[src/rtl/melody_seq_if.sv]
// Control/write/output bundle for melody_seq.
// Signals:
//   beat_en, start, pause, stop : playback controls (master -> slave)
//   we, waddr[6:0], wdata[4:0]  : song-memory write port (master -> slave)
//   tn[10:0], note[4:0], addr[6:0], playing, done : sequencer status (slave -> master)
interface melody_seq_if;
  logic        beat_en;
  logic        start;
  logic        pause;
  logic        stop;
  logic        we;
  logic [6:0]  waddr;
  logic [4:0]  wdata;
  logic [10:0] tn;
  logic [4:0]  note;
  logic [6:0]  addr;
  logic        playing;
  logic        done;

  modport master (
    output beat_en, start, pause, stop, we, waddr, wdata,
    input  tn, note, addr, playing, done
  );

  modport slave (
    input  beat_en, start, pause, stop, we, waddr, wdata,
    output tn, note, addr, playing, done
  );
endinterface

[src/rtl/melody_seq.sv]
// Beat-driven melody sequencer with a 128x5 song RAM.
// Plays entries 0..SONG_LEN-1, one per beat tick; code 31 ends the song early.
// Emits the current note code and the tone preload value for a tone divider.
// Ports:
//   clk : system clock, rising edge
//   rst : synchronous active-high reset (song RAM is not cleared)
//   bus : melody_seq_if.slave (controls, RAM write port, status outputs)
// Optional feature: define MELODY_SEQ_AUTOREPEAT_EN to wrap to entry 0 at end of
// song instead of returning to idle.
module melody_seq #(
  parameter int unsigned SONG_LEN = 128
) (
  input logic         clk,
  input logic         rst,
  melody_seq_if.slave bus
);

  typedef enum logic [1:0] {StIdle, StPlay, StPause} state_e;

  localparam logic [4:0]  EndCode  = 5'd31;
  localparam logic [10:0] Silent   = 11'h7FF;
  localparam logic [6:0]  LastAddr = 7'(SONG_LEN - 1);

  logic [4:0]  mem [128];

  state_e      state_q;
  logic [6:0]  addr_q;
  logic [4:0]  note_q;
  logic [10:0] tn_q;
  logic        playing_q;
  logic        done_q;

  logic [6:0]  addr_inc;
  logic [4:0]  next_note;
  logic [4:0]  first_note;
  logic        song_end;

  function automatic logic [10:0] note_to_tn(input logic [4:0] code);
    logic [10:0] tn;
    case (code)
      5'd1:    tn = 11'd773;
      5'd2:    tn = 11'd912;
      5'd3:    tn = 11'd1036;
      5'd4:    tn = 11'd1116;
      5'd5:    tn = 11'd1197;
      5'd6:    tn = 11'd1290;
      5'd7:    tn = 11'd1372;
      5'd8:    tn = 11'd1410;
      5'd9:    tn = 11'd1480;
      5'd10:   tn = 11'd1542;
      5'd11:   tn = 11'd1622;
      5'd12:   tn = 11'd1668;
      5'd13:   tn = 11'd1728;
      5'd14:   tn = 11'd1778;
      5'd15:   tn = 11'd1794;
      5'd16:   tn = 11'd1830;
      5'd17:   tn = 11'd1861;
      5'd18:   tn = 11'd1875;
      5'd19:   tn = 11'd1903;
      5'd20:   tn = 11'd1928;
      5'd21:   tn = 11'd1951;
      default: tn = Silent;
    endcase
    return tn;
  endfunction

  assign addr_inc   = addr_q + 7'd1;
  assign next_note  = mem[addr_inc];
  assign first_note = mem[0];
  // Beat on the last playable entry, or the next entry is the end marker.
  assign song_end   = (addr_q == LastAddr) || (next_note == EndCode);

  // Song RAM: writable only while idle so a playing song cannot change under us.
  always_ff @(posedge clk) begin
    if (!rst && bus.we && (state_q == StIdle)) begin
      mem[bus.waddr] <= bus.wdata;
    end
  end

  always_ff @(posedge clk) begin
    if (rst) begin
      state_q   <= StIdle;
      addr_q    <= 7'd0;
      note_q    <= 5'd0;
      tn_q      <= Silent;
      playing_q <= 1'b0;
      done_q    <= 1'b0;
    end else begin
      done_q <= 1'b0;
      case (state_q)
        StIdle: begin
          if (bus.stop) begin
            addr_q <= 7'd0;
            note_q <= 5'd0;
            tn_q   <= Silent;
          end else if (bus.start) begin
            if (first_note == EndCode) begin
              // Empty song: report completion without playing.
              done_q <= 1'b1;
            end else begin
              state_q   <= StPlay;
              addr_q    <= 7'd0;
              note_q    <= first_note;
              tn_q      <= note_to_tn(first_note);
              playing_q <= 1'b1;
            end
          end
        end

        StPlay: begin
          if (bus.stop) begin
            state_q   <= StIdle;
            addr_q    <= 7'd0;
            note_q    <= 5'd0;
            tn_q      <= Silent;
            playing_q <= 1'b0;
          end else if (bus.start) begin
            // Already playing; start outranks pause/beat, so nothing moves.
          end else if (bus.pause) begin
            state_q   <= StPause;
            tn_q      <= Silent;
            playing_q <= 1'b0;
          end else if (bus.beat_en) begin
            if (song_end) begin
              done_q <= 1'b1;
`ifdef MELODY_SEQ_AUTOREPEAT_EN
              if (first_note == EndCode) begin
                state_q   <= StIdle;
                addr_q    <= 7'd0;
                note_q    <= 5'd0;
                tn_q      <= Silent;
                playing_q <= 1'b0;
              end else begin
                addr_q <= 7'd0;
                note_q <= first_note;
                tn_q   <= note_to_tn(first_note);
              end
`else
              state_q   <= StIdle;
              addr_q    <= 7'd0;
              note_q    <= 5'd0;
              tn_q      <= Silent;
              playing_q <= 1'b0;
`endif
            end else begin
              addr_q <= addr_inc;
              note_q <= next_note;
              tn_q   <= note_to_tn(next_note);
            end
          end
        end

        StPause: begin
          if (bus.stop) begin
            state_q   <= StIdle;
            addr_q    <= 7'd0;
            note_q    <= 5'd0;
            tn_q      <= Silent;
            playing_q <= 1'b0;
          end else if (bus.start) begin
            state_q   <= StPlay;
            tn_q      <= note_to_tn(note_q);
            playing_q <= 1'b1;
          end
        end

        default: begin
          state_q   <= StIdle;
          addr_q    <= 7'd0;
          note_q    <= 5'd0;
          tn_q      <= Silent;
          playing_q <= 1'b0;
        end
      endcase
    end
  end

  assign bus.tn      = tn_q;
  assign bus.note    = note_q;
  assign bus.addr    = addr_q;
  assign bus.playing = playing_q;
  assign bus.done    = done_q;

endmodule

[src/flat_wrapper.sv]
// flat-port wrapper written by rule: the top's interface ports become plain ports
module melody_seq_flat 
#(
  parameter int unsigned SONG_LEN = 128
)
  (clk, rst, bus_beat_en, bus_start, bus_pause, bus_stop, bus_we, bus_waddr, bus_wdata, bus_tn, bus_note, bus_addr, bus_playing, bus_done);
  melody_seq_if bus_i ();
  input logic clk;
  input logic rst;
  input wire logic [$bits(bus_i.beat_en)-1:0] bus_beat_en;
  input wire logic [$bits(bus_i.start)-1:0] bus_start;
  input wire logic [$bits(bus_i.pause)-1:0] bus_pause;
  input wire logic [$bits(bus_i.stop)-1:0] bus_stop;
  input wire logic [$bits(bus_i.we)-1:0] bus_we;
  input wire logic [$bits(bus_i.waddr)-1:0] bus_waddr;
  input wire logic [$bits(bus_i.wdata)-1:0] bus_wdata;
  output wire logic [$bits(bus_i.tn)-1:0] bus_tn;
  output wire logic [$bits(bus_i.note)-1:0] bus_note;
  output wire logic [$bits(bus_i.addr)-1:0] bus_addr;
  output wire logic [$bits(bus_i.playing)-1:0] bus_playing;
  output wire logic [$bits(bus_i.done)-1:0] bus_done;
  assign bus_i.beat_en = bus_beat_en;
  assign bus_i.start = bus_start;
  assign bus_i.pause = bus_pause;
  assign bus_i.stop = bus_stop;
  assign bus_i.we = bus_we;
  assign bus_i.waddr = bus_waddr;
  assign bus_i.wdata = bus_wdata;
  assign bus_tn = bus_i.tn;
  assign bus_note = bus_i.note;
  assign bus_addr = bus_i.addr;
  assign bus_playing = bus_i.playing;
  assign bus_done = bus_i.done;
  melody_seq #(.SONG_LEN(SONG_LEN)) u_core (.clk(clk), .rst(rst), .bus(bus_i));
endmodule
[config.mk]
export PLATFORM = asap7
export DESIGN_NAME = melody_seq_flat
export DESIGN_NICKNAME = d
export VERILOG_FILES = /design/src/rtl/melody_seq_if.sv /design/src/rtl/melody_seq.sv /design/src/flat_wrapper.sv
export SDC_FILE = /design/constraint.sdc
export NUM_CORES = 1
export LEC_CHECK = 0
export ABC_AREA = 1
export BUFFER_PORTS_ARGS = -buffer_cell BUFx2_ASAP7_75t_R
export CAP_MARGIN = 20
export CORE_MARGIN = 1
export CORE_UTILIZATION = 40
export CORNER = BC
export DETAILED_ROUTE_END_ITERATION = 8
export PLACE_DENSITY = 0.69
export SYNTH_ARGS = -nofsm -noshare
export SYNTH_HDL_FRONTEND = slang
export SYNTH_SLANG_ARGS = --single-unit
[constraint.sdc]
# times in ps, capacitances in fF
create_clock -name clk -period 1260 [get_ports clk]
set_clock_uncertainty 15 [all_clocks]
set_input_delay 63 -clock clk [delete_from_list [all_inputs] [get_ports clk]]
set_output_delay 63 -clock clk [all_outputs]
set_load 1 [all_outputs]
==> results.py, run 1 <==
metrics = {
    "placed_design": {
        "place_worst_setup_slack_ps": 524,
        "port_buffers": 43,
        "place_hpwl_um": 8160,
        "dp_cells": 4455,
        "place_congestion": 0.599,
    },
    "routing": {
        "via_per_inst": 8.29,
        "num_vias": 37500,
        "ant_nets": 0,
        "wl_m4_um": 1400,
        "finalWirelength_um": 13000,
        "drtIter0Drc": 769,
        "wl_per_cell_um": 2.89,
        "route.m3.wl_um": 6170,
        "dr.pass1.iters": 4,
        "remaining_drc_errors": 0,
        "wl_m2_um": 5280,
    },
    "sta": {
        "tightest_slew_ps": 283,
        "fmax_mhz": 1310,
        "final.min_clock_period_ps": 766,
        "fin_ws_ps": 494,
        "fin_tns_setup_ps": 0,
        "relSlewSlack": 0.115,
        "whs_ps": 12.0,
        "period_share": 0.608,
        "rsz0062_at_grt": "false",
        "hold_viol": 0,
        "drv_slew": 0,
        "finalSetupViolCount": 0,
    },
    "floorplan": {
        "fp.dieW_um": 38.8,
        "ios": 44,
        "fp.dieArea_mm2": 0.00150,
        "num_rows": 135,
        "die_y_um": 38.8,
        "core_mm2": 0.00134,
        "start_util": 0.404,
    },
    "cells_and_area": {
        "ff_latch_area_um2": 197,
        "fillers": 6344,
        "post_route_cells_drive_above_1_share": 0.194,
        "final_cells": 4521,
        "antenna_cells": 0,
        "fin_nets": 4177,
        "multi_input_area_um2": 311,
        "layout_common_cells": "NAND2x1, DFFHQNx1, OA21x2, NOR2x1, OAI21x1",
        "syn2layout_area_growth_pct": 1.99,
        "mostFrequentLayoutCell": "NAND2x1",
    },
    "synth": {
        "yosysWarnings": 1,
        "synth_cell_types": 41,
        "synth_top_cells_by_area": "DFFHQNx1, NAND2x1, OA21x2",
        "synthDominantCellAreaShare": 0.365,
        "yosys.area.top_type": "DFFHQNx1",
        "postSynthAreaPerCell_um2": 0.125,
        "ys_seq_elements": 677,
        "netlist_area_um2": 541,
        "synth_nets": 4352,
        "seq_area_frac_synth": 0.365,
        "synthCells": 4333,
    },
    "run": {
        "maxCapViolCount": 0,
    },
    "worst_setup_path": {
        "cp.arrival_ps": 812,
        "required_ps": 1306,
        "crit_path_end_kind": "register",
        "start_kind": "register",
        "worstPathMaxFanout": 54,
        "critPathKind": "register to register",
    },
    "clock_network": {
        "cts_resized": 0,
        "cts_root_buf": "BUFx8",
        "clockBufferDepth": 3,
        "clkTransAtPathRegs_ps": 14,
        "cts_tree": "built",
        "cts_made_buffers": 37,
        "cts_setup_buffers": 0,
        "clock_sinks": 677,
        "clk_latency_ps": 80,
        "h-tree-depth": 2,
    },
    "global_route": {
        "grt_usage": 0.101,
        "grt_pass1_vias": 32400,
        "grt_pass1_wl_um": 19300,
        "grt-ovfl-total": 0,
        "grt_max_degree": 129,
    },
    "pwr": {
        "power.leakage_nw": 384,
        "peakVddDrop_mv": 1.54,
        "powerDensity_mw_per_mm2": 3360,
    },
    "run_status": {
        "status": "finished clean",
    },
    "worst_hold_path": {
        "hp-class": "input port to register",
    },
}
## flip-flops by register name, summed over array words and instances, names as in the netlist, named ones only
register         cells
u_core.bus.addr      7
u_core.bus.done      1
u_core.bus.note      5
u_core.bus.tn       11
u_core.mem         640
u_core.state_q       2
## layer usage
metal | GRT usage | share of wire
M7 | 0 | 0
M6 | 0 | 0.00069
M5 | 0.0121 | 0.014
M4 | 0.0237 | 0.11
M3 | 0.199 | 0.47
M2 | 0.256 | 0.40
## cells in the mapped netlist
library cell and instances:
NAND2x2 8, XOR2x2 7, AO221x1 5, DFFHQNx1 677
NAND3x1 15, OA21x2 570, OR3x1 2, OA22x2 2
BUFx3 20, BUFx6f 6, BUFx5 1, AND2x2 34
AOI211x1 3, OAI22x1 64, AOI21x1 243, OR2x2 20
NOR3x1 4, AO32x1 8, BUFx12f 1, AND5x1 2
OA211x2 8, OR4x1 6, AOI22x1 49, AOI221x1 1
AND3x1 164, NOR2x1 530, INVx2 4, INVx4 1
INVx3 1, BUFx4f 7, BUFx2 255, AND4x1 15
NAND2x1 821, NOR2x2 4, INVx1 229, AND3x2 1
AO21x1 189, AO22x1 28, XNOR2x2 1, OAI21x1 325
BUFx4 2
## logic make-up (layout without fill, tap and decap cells)
kind of cell | after synthesis | after routing | synth area share
flip-flops | 677 | 677 | 0.365
XOR/XNOR | 8 | 8 | 0.00237
buffers and inverters | 527 | 377 | 0.0610
AND/OR/NAND/NOR | 1626 | 1626 | 0.267
AO/OA/AOI/OAI | 1495 | 1495 | 0.304
## final timing paths
path | start | endpoint | slack, ps | depth (start not counted)
min reg2reg | u_core.mem[43][2] | u_core.mem[43][2] | 29 | 2
min | bus_wdata[1] | u_core.mem[103][1] | 12 | 2
max | u_core.bus.addr[1] | register | 494 | 21
max reg2reg | u_core.bus.addr[1] | register | 494 | 21
## repair_timing
item                                    CTS  global route
endpoints found under the setup margin    0             0
hold buffers                              1             0
endpoints found under the hold margin     1             0
## cell type report
cell class / instances / share of cell area
tap: 338 / 0.0179
inverter: 235 / 0.0190
sequential: 677 / 0.358
timing repair buffer: 78 / 0.0144
clock buffer: 57 / 0.0261
multi-input combinational: 3129 / 0.563
clock inverter: 7 / 0.00164
## worst max-delay path, stage by stage, from the launching register on
cell      delay [ps]
DFFHQNx2          86
NOR2x2            80
BUFx6f            45
INVx3             90
BUFx3             58
NOR2x1            17
NOR2x1            12
AOI21x1           10
OAI21x1           15
AOI21x1           12
OAI21x1           16
AOI21x1           18
NOR2x2            25
NOR3x1            20
AOI21x1           22
NAND2x2           13
OAI21x1           19
NAND2x1           34
INVx2             27
OAI21x1           14
AO21x1            22
OAI21x1            6
## stage by stage
step | util | area [um^2] | power (mW)
final | 0.412 | 552 | 1.85
after global routing | 0.412 | 552 | 1.89
after CTS | 0.412 | 552 | 1.85
after global placement | 0.400 | 535 | 1.26
after floorplan | - | 541 | 1.22
after detailed placement | 0.401 | 536 | 1.26
## power by group
part	internal, mW	leakage (nW)	switching [mW]
clock network	0.321	14.6	0.298
registers	0.882	90.8	0.0343
logic	0.138	279	0.179
total	1.34	384	0.511
(Power assumes the default switching activity.)
==> inputs of run 2 (changes only) <==
==> constraint.sdc (replaced) <==
# times in ps, capacitances in fF
create_clock -name clk -period 745 [get_ports clk]
set_clock_uncertainty 15 [all_clocks]
set_input_delay 37.25 -clock clk [delete_from_list [all_inputs] [get_ports clk]]
set_output_delay 37.25 -clock clk [all_outputs]
set_load 1 [all_outputs]
==> results.py, run 2 (same netlist as run 1, synthesis figures left out) <==
metrics = {
    "run_status": {
        "status": "finished clean",
    },
    "worst_setup_path": {
        "crit_path_frequent_cell": "OAI21x1",
        "slowest_delay_ps": 82,
        "required_ps": 790,
        "critPathKind": "register to register",
        "start_kind": "register",
        "r2r_slack_ps": 107,
        "r2r-start": "u_core.bus.addr[1]",
        "cp_cell_sequence": "NOR3x1 > NAND2x1 > NOR2x1 > XOR2x2 > INVx1 > BUFx3 > OAI21x1 > AOI21x1 > NOR2x2 > NOR3x1 > AOI21x1 > NAND2x2 > OAI21x1 > NAND2x1 > INVx2 > OAI21x1 > AO21x1 > OAI21x1",
        "cp.arrival_ps": 683,
        "crit_path_end_kind": "register",
        "setup.worst_path.start": "u_core.bus.addr[1]",
        "worstPathMaxFanout": 22,
        "r2r_cells": 18,
        "slowest_stage": "DFFHQNx2",
    },
    "sta": {
        "fin_tns_setup_ps": 0,
        "rsz0062_at_grt": "false",
        "period_share": 0.857,
        "hold_viol": 0,
        "drv_slew": 0,
        "tightest_slew_ps": 295,
        "final.min_clock_period_ps": 638,
        "finalSetupViolCount": 0,
        "relSlewSlack": 0.0779,
        "fmax_mhz": 1570,
    },
    "pwr": {
        "peakVddDrop_mv": 2.27,
        "pwr-share-seq": 0.491,
        "p_comb_frac": 0.168,
        "p_int_mw": 2.28,
        "p_sw_uw": 870,
        "powerDensity_mw_per_mm2": 5670,
        "switching_share": 0.276,
        "power.leakage_nw": 390,
        "power_frac_clock": 0.341,
        "power_mw": 3.15,
    },
    "global_route": {
        "grt-ovfl-total": 0,
        "grt_pass1_wl_um": 19400,
        "grt_max_degree": 129,
        "grt_pass1_vias": 32700,
        "grt_usage": 0.101,
    },
    "placed_design": {
        "place_hpwl_um": 8370,
        "place_congestion": 0.600,
        "port_buffers": 43,
    },
    "cells_and_area": {
        "post_route_cells_drive_above_1_share": 0.202,
        "largest_reg_flops": 640,
        "post-route-util": 0.415,
        "mostFrequentLayoutCell": "NAND2x1",
        "regMostFlops": "u_core.mem",
        "fin_nets": 4218,
        "layout_common_cells": "NAND2x1, DFFHQNx1, OA21x2, NOR2x1, OAI21x1",
        "syn2layout_area_growth_pct": 2.73,
        "antenna_cells": 0,
    },
    "floorplan": {
        "fp.dieW_um": 38.8,
        "core_mm2": 0.00134,
        "fp.dieArea_mm2": 0.00150,
        "num_rows": 135,
        "ios": 44,
        "start_util": 0.404,
        "die_y_um": 38.8,
    },
    "routing": {
        "remaining_drc_errors": 0,
        "wl_per_cell_um": 2.88,
        "finalWirelength_um": 13100,
        "dr.pass1.iters": 4,
        "ant_nets": 0,
        "num_vias": 38000,
        "drtIter0Drc": 806,
        "via_per_inst": 8.32,
    },
    "clock_network": {
        "h-tree-depth": 2,
        "clk_latency_ps": 78,
        "cts_root_buf": "BUFx8",
        "clock_sinks": 677,
        "cts_tree": "built",
        "clkTransAtPathRegs_ps": 19,
        "cts_made_buffers": 37,
        "cts_resized": 0,
        "clockBufferDepth": 3,
    },
    "worst_hold_path": {
        "hp-class": "input port to register",
    },
    "run": {
        "maxCapViolCount": 0,
    },
}
==> run 2: power groups by stage <==
stage	sequential, mW	combinational (mW)	clock [mW]
6_report	1.55	0.529	1.08
3_5_place_dp	1.60	0.521	0
4_1_cts	1.55	0.524	1.08
2_1_floorplan	1.59	0.466	0
3_3_place_gp	1.60	0.518	0
5_1_grt	1.55	0.550	1.12
==> run 2: timing repair <==
action | CTS | global route
setup endpoints to repair | 0 | 0
setup buffers | 0 | 0
endpoints found under the hold margin | 20 | 5
hold buffers | 11 | 2
==> run 2: critical path, delay by kind of cell, from the launching register on <==
kind            cells  cell delay [ps]
compound gates      7              106
xor+xnor            1               64
buf+inv             3              130
flops               1               82
simple gates        7              212
==> run 2: worst min path at each step <==
stage / start / to / slack (ps) / cells after the start
after CTS: bus_wdata[4] / u_core.mem[86][4] / 0.4 / 2
after global placement: u_core.mem[107][0] / u_core.mem[107][0] / 28 / 2
after detailed placement: u_core.mem[59][0] / u_core.mem[59][0] / 29 / 2
after floorplan: u_core.mem[103][0] / u_core.mem[103][0] / 28 / 2
final: bus_wdata[3] / u_core.mem[86][3] / 7 / 3
after global routing: bus_pause / u_core.state_q[1] / 4 / 5
==> run 2: layout make-up <==
type | count | area [um^2]
Clock inverter | 8 | 0.977
Fill cell | 6323 | 783
Sequential cell | 677 | 197
Clock buffer | 56 | 14.9
Inverter | 235 | 10.5
Timing Repair Buffer | 119 | 11.3
Tap cell | 338 | 9.86
Multi-Input combinational cell | 3129 | 311
==> run 2: metrics by stage <==
step	instance area (um^2)	cells	setup WS (ps)	hold slack, ps
after floorplan	541	4333	323	27.8
after global placement	539	4484	129	28.3
after detailed placement	539	4484	123	28.6
after CTS	555	4559	116	0.415
after global routing	556	4562	84.9	4.46
final	556	4562	107	6.82
==> run 2: per-layer routing <==
layer | routed length (um) | GRT usage
M6 | 0 | 0
M4 | 1460 | 0.0224
M5 | 187 | 0.0107
M2 | 5320 | 0.261
M3 | 6160 | 0.199
M7 | 0 | 0
==> inputs of run 3 (changes only) <==
==> constraint.sdc (replaced) <==
# times in ps, capacitances in fF
create_clock -name clk -period 740 [get_ports clk]
set_clock_uncertainty 15 [all_clocks]
set_input_delay 37 -clock clk [delete_from_list [all_inputs] [get_ports clk]]
set_output_delay 37 -clock clk [all_outputs]
set_load 1 [all_outputs]
==> results.py, run 3 (same netlist as run 1, synthesis figures left out) <==
metrics = {
    "cells_and_area": {
        "antenna_cells": 0,
        "post_route_cells_drive_above_1_share": 0.204,
        "syn2layout_area_growth_pct": 3.41,
        "largest_reg_flops": 640,
        "mostFrequentLayoutCell": "NAND2x1",
        "regMostFlops": "u_core.mem",
        "fin_nets": 4228,
        "layout_common_cells": "NAND2x1, DFFHQNx1, OA21x2, NOR2x1, OAI21x1",
    },
    "pwr": {
        "p_int_mw": 2.36,
        "power_mw": 3.25,
        "p_sw_uw": 899,
        "powerDensity_mw_per_mm2": 5820,
        "p_comb_frac": 0.166,
        "switching_share": 0.276,
        "peakVddDrop_mv": 2.67,
        "power_frac_clock": 0.355,
        "pwr-share-seq": 0.479,
        "power.leakage_nw": 394,
    },
    "sta": {
        "drv_slew": 0,
        "fin_tns_setup_ps": 0,
        "period_share": 0.844,
        "rsz0062_at_grt": "false",
        "finalSetupViolCount": 0,
        "tightest_slew_ps": 289,
        "fmax_mhz": 1600,
        "hold_viol": 0,
        "final.min_clock_period_ps": 625,
        "relSlewSlack": 0.0968,
    },
    "worst_hold_path": {
        "min_from": "bus_wdata[0]",
        "hp-class": "input port to register",
        "worstHoldPathCells": 3,
        "hold-path-endpoint": "u_core.mem[111][0]",
    },
    "worst_setup_path": {
        "setup.worst_path.start": "u_core.bus.addr[1]",
        "r2r_slack_ps": 115,
        "worstPathMaxFanout": 26,
        "cp.arrival_ps": 668,
        "start_kind": "register",
        "crit_path_end_kind": "register",
        "r2r-start": "u_core.bus.addr[1]",
        "required_ps": 783,
        "r2r_cells": 21,
        "critPathKind": "register to register",
    },
    "placed_design": {
        "place_hpwl_um": 8590,
        "port_buffers": 43,
        "place_congestion": 0.629,
    },
    "run": {
        "maxCapViolCount": 0,
    },
    "floorplan": {
        "num_rows": 135,
        "ios": 44,
        "fp.dieW_um": 38.8,
        "fp.dieArea_mm2": 0.00150,
        "start_util": 0.404,
        "die_y_um": 38.8,
        "core_mm2": 0.00134,
    },
    "routing": {
        "num_vias": 38300,
        "ant_nets": 0,
        "wl_per_cell_um": 2.90,
        "via_per_inst": 8.37,
        "finalWirelength_um": 13300,
        "drtIter0Drc": 781,
        "remaining_drc_errors": 0,
        "dr.pass1.iters": 5,
    },
    "global_route": {
        "grt_usage": 0.102,
        "grtUsagem3": 0.195,
        "grt-ovfl-total": 0,
        "busiest_layer": "M2",
        "grt_pass1_wl_um": 19600,
        "grt_pass1_vias": 32700,
        "use_m2": 0.267,
        "use_m4": 0.0242,
        "grt_max_degree": 129,
    },
    "run_status": {
        "status": "finished clean",
    },
    "clock_network": {
        "clk_latency_ps": 79,
        "cts_root_buf": "BUFx8",
        "clockBufferDepth": 3,
        "cts_made_buffers": 37,
        "clock_sinks": 677,
        "h-tree-depth": 2,
        "cts_tree": "built",
        "cts_resized": 0,
        "clkTransAtPathRegs_ps": 16,
    },
}
-- run 3: what timing repair did --
item,in CTS,in global routing
setup buffers,0,0
setup endpoints to repair,0,0
hold buffers,16,3
endpoints found under the hold margin,38,23
-- run 3: layout make-up --
cell class,instances,area (um^2)
Fill cell,6323,779
Multi-Input combinational cell,3129,311
Sequential cell,677,197
Clock buffer,56,16.0
Timing Repair Buffer,129,13.1
Inverter,235,10.5
Tap cell,338,9.86
Clock inverter,12,1.85
-- run 3: worst max path at each step --
stage,to,slack [ps],cells after the start
after global placement,register,144,21
after detailed placement,register,138,20
after floorplan,register,318,20
final,register,115,21
after CTS,register,130,21
after global routing,register,101,20
-- run 3: metrics by stage --
stage,hold WS (ps),instances,instance area (um^2),utilization,worst slack [ps]
floorplan,27.8,4333,541,-,318
detailed placement,28.7,4486,540,0.403,138
global placement,28.7,4485,539,0.403,144
global route,0.691,4576,560,0.418,101
finish,2.42,4576,560,0.418,115
CTS,0.507,4570,559,0.417,130
-- run 3: power by group through the flow --
stage          sequential [mW]  combinational [mW]  clock, mW
2_1_floorplan             1.60               0.469          0
5_1_grt                   1.56               0.563       1.19
4_1_cts                   1.56               0.534       1.16
3_5_place_dp              1.61               0.531          0
3_3_place_gp              1.61               0.529          0
6_report                  1.56               0.541       1.15
-- run 3: worst max-delay path, stage by stage (launching register included) --
cell,delay [ps]
DFFHQNx2,85
OAI21x1,71
INVx4,27
NOR2x2,61
BUFx3,42
AOI21x1,13
OAI21x1,11
INVx1,10
OAI21x1,11
AOI21x1,11
INVx1,11
AOI21x1,12
NOR2x2,23
NOR2x1,19
AOI21x1,22
NAND2x2,14
OAI21x1,19
NAND2x1,33
INVx2,28
OAI21x1,14
AO21x1,22
OAI21x1,6
-- run 3: metal layers --
layer	vias to the layer above	wire [um]	share of wire
M6	0	0	0
M2	21500	5400	0.41
M3	2477	6100	0.46
M4	124	1590	0.12
M1	14200	-	-
M7	-	0	0
M5	0	187	0.014
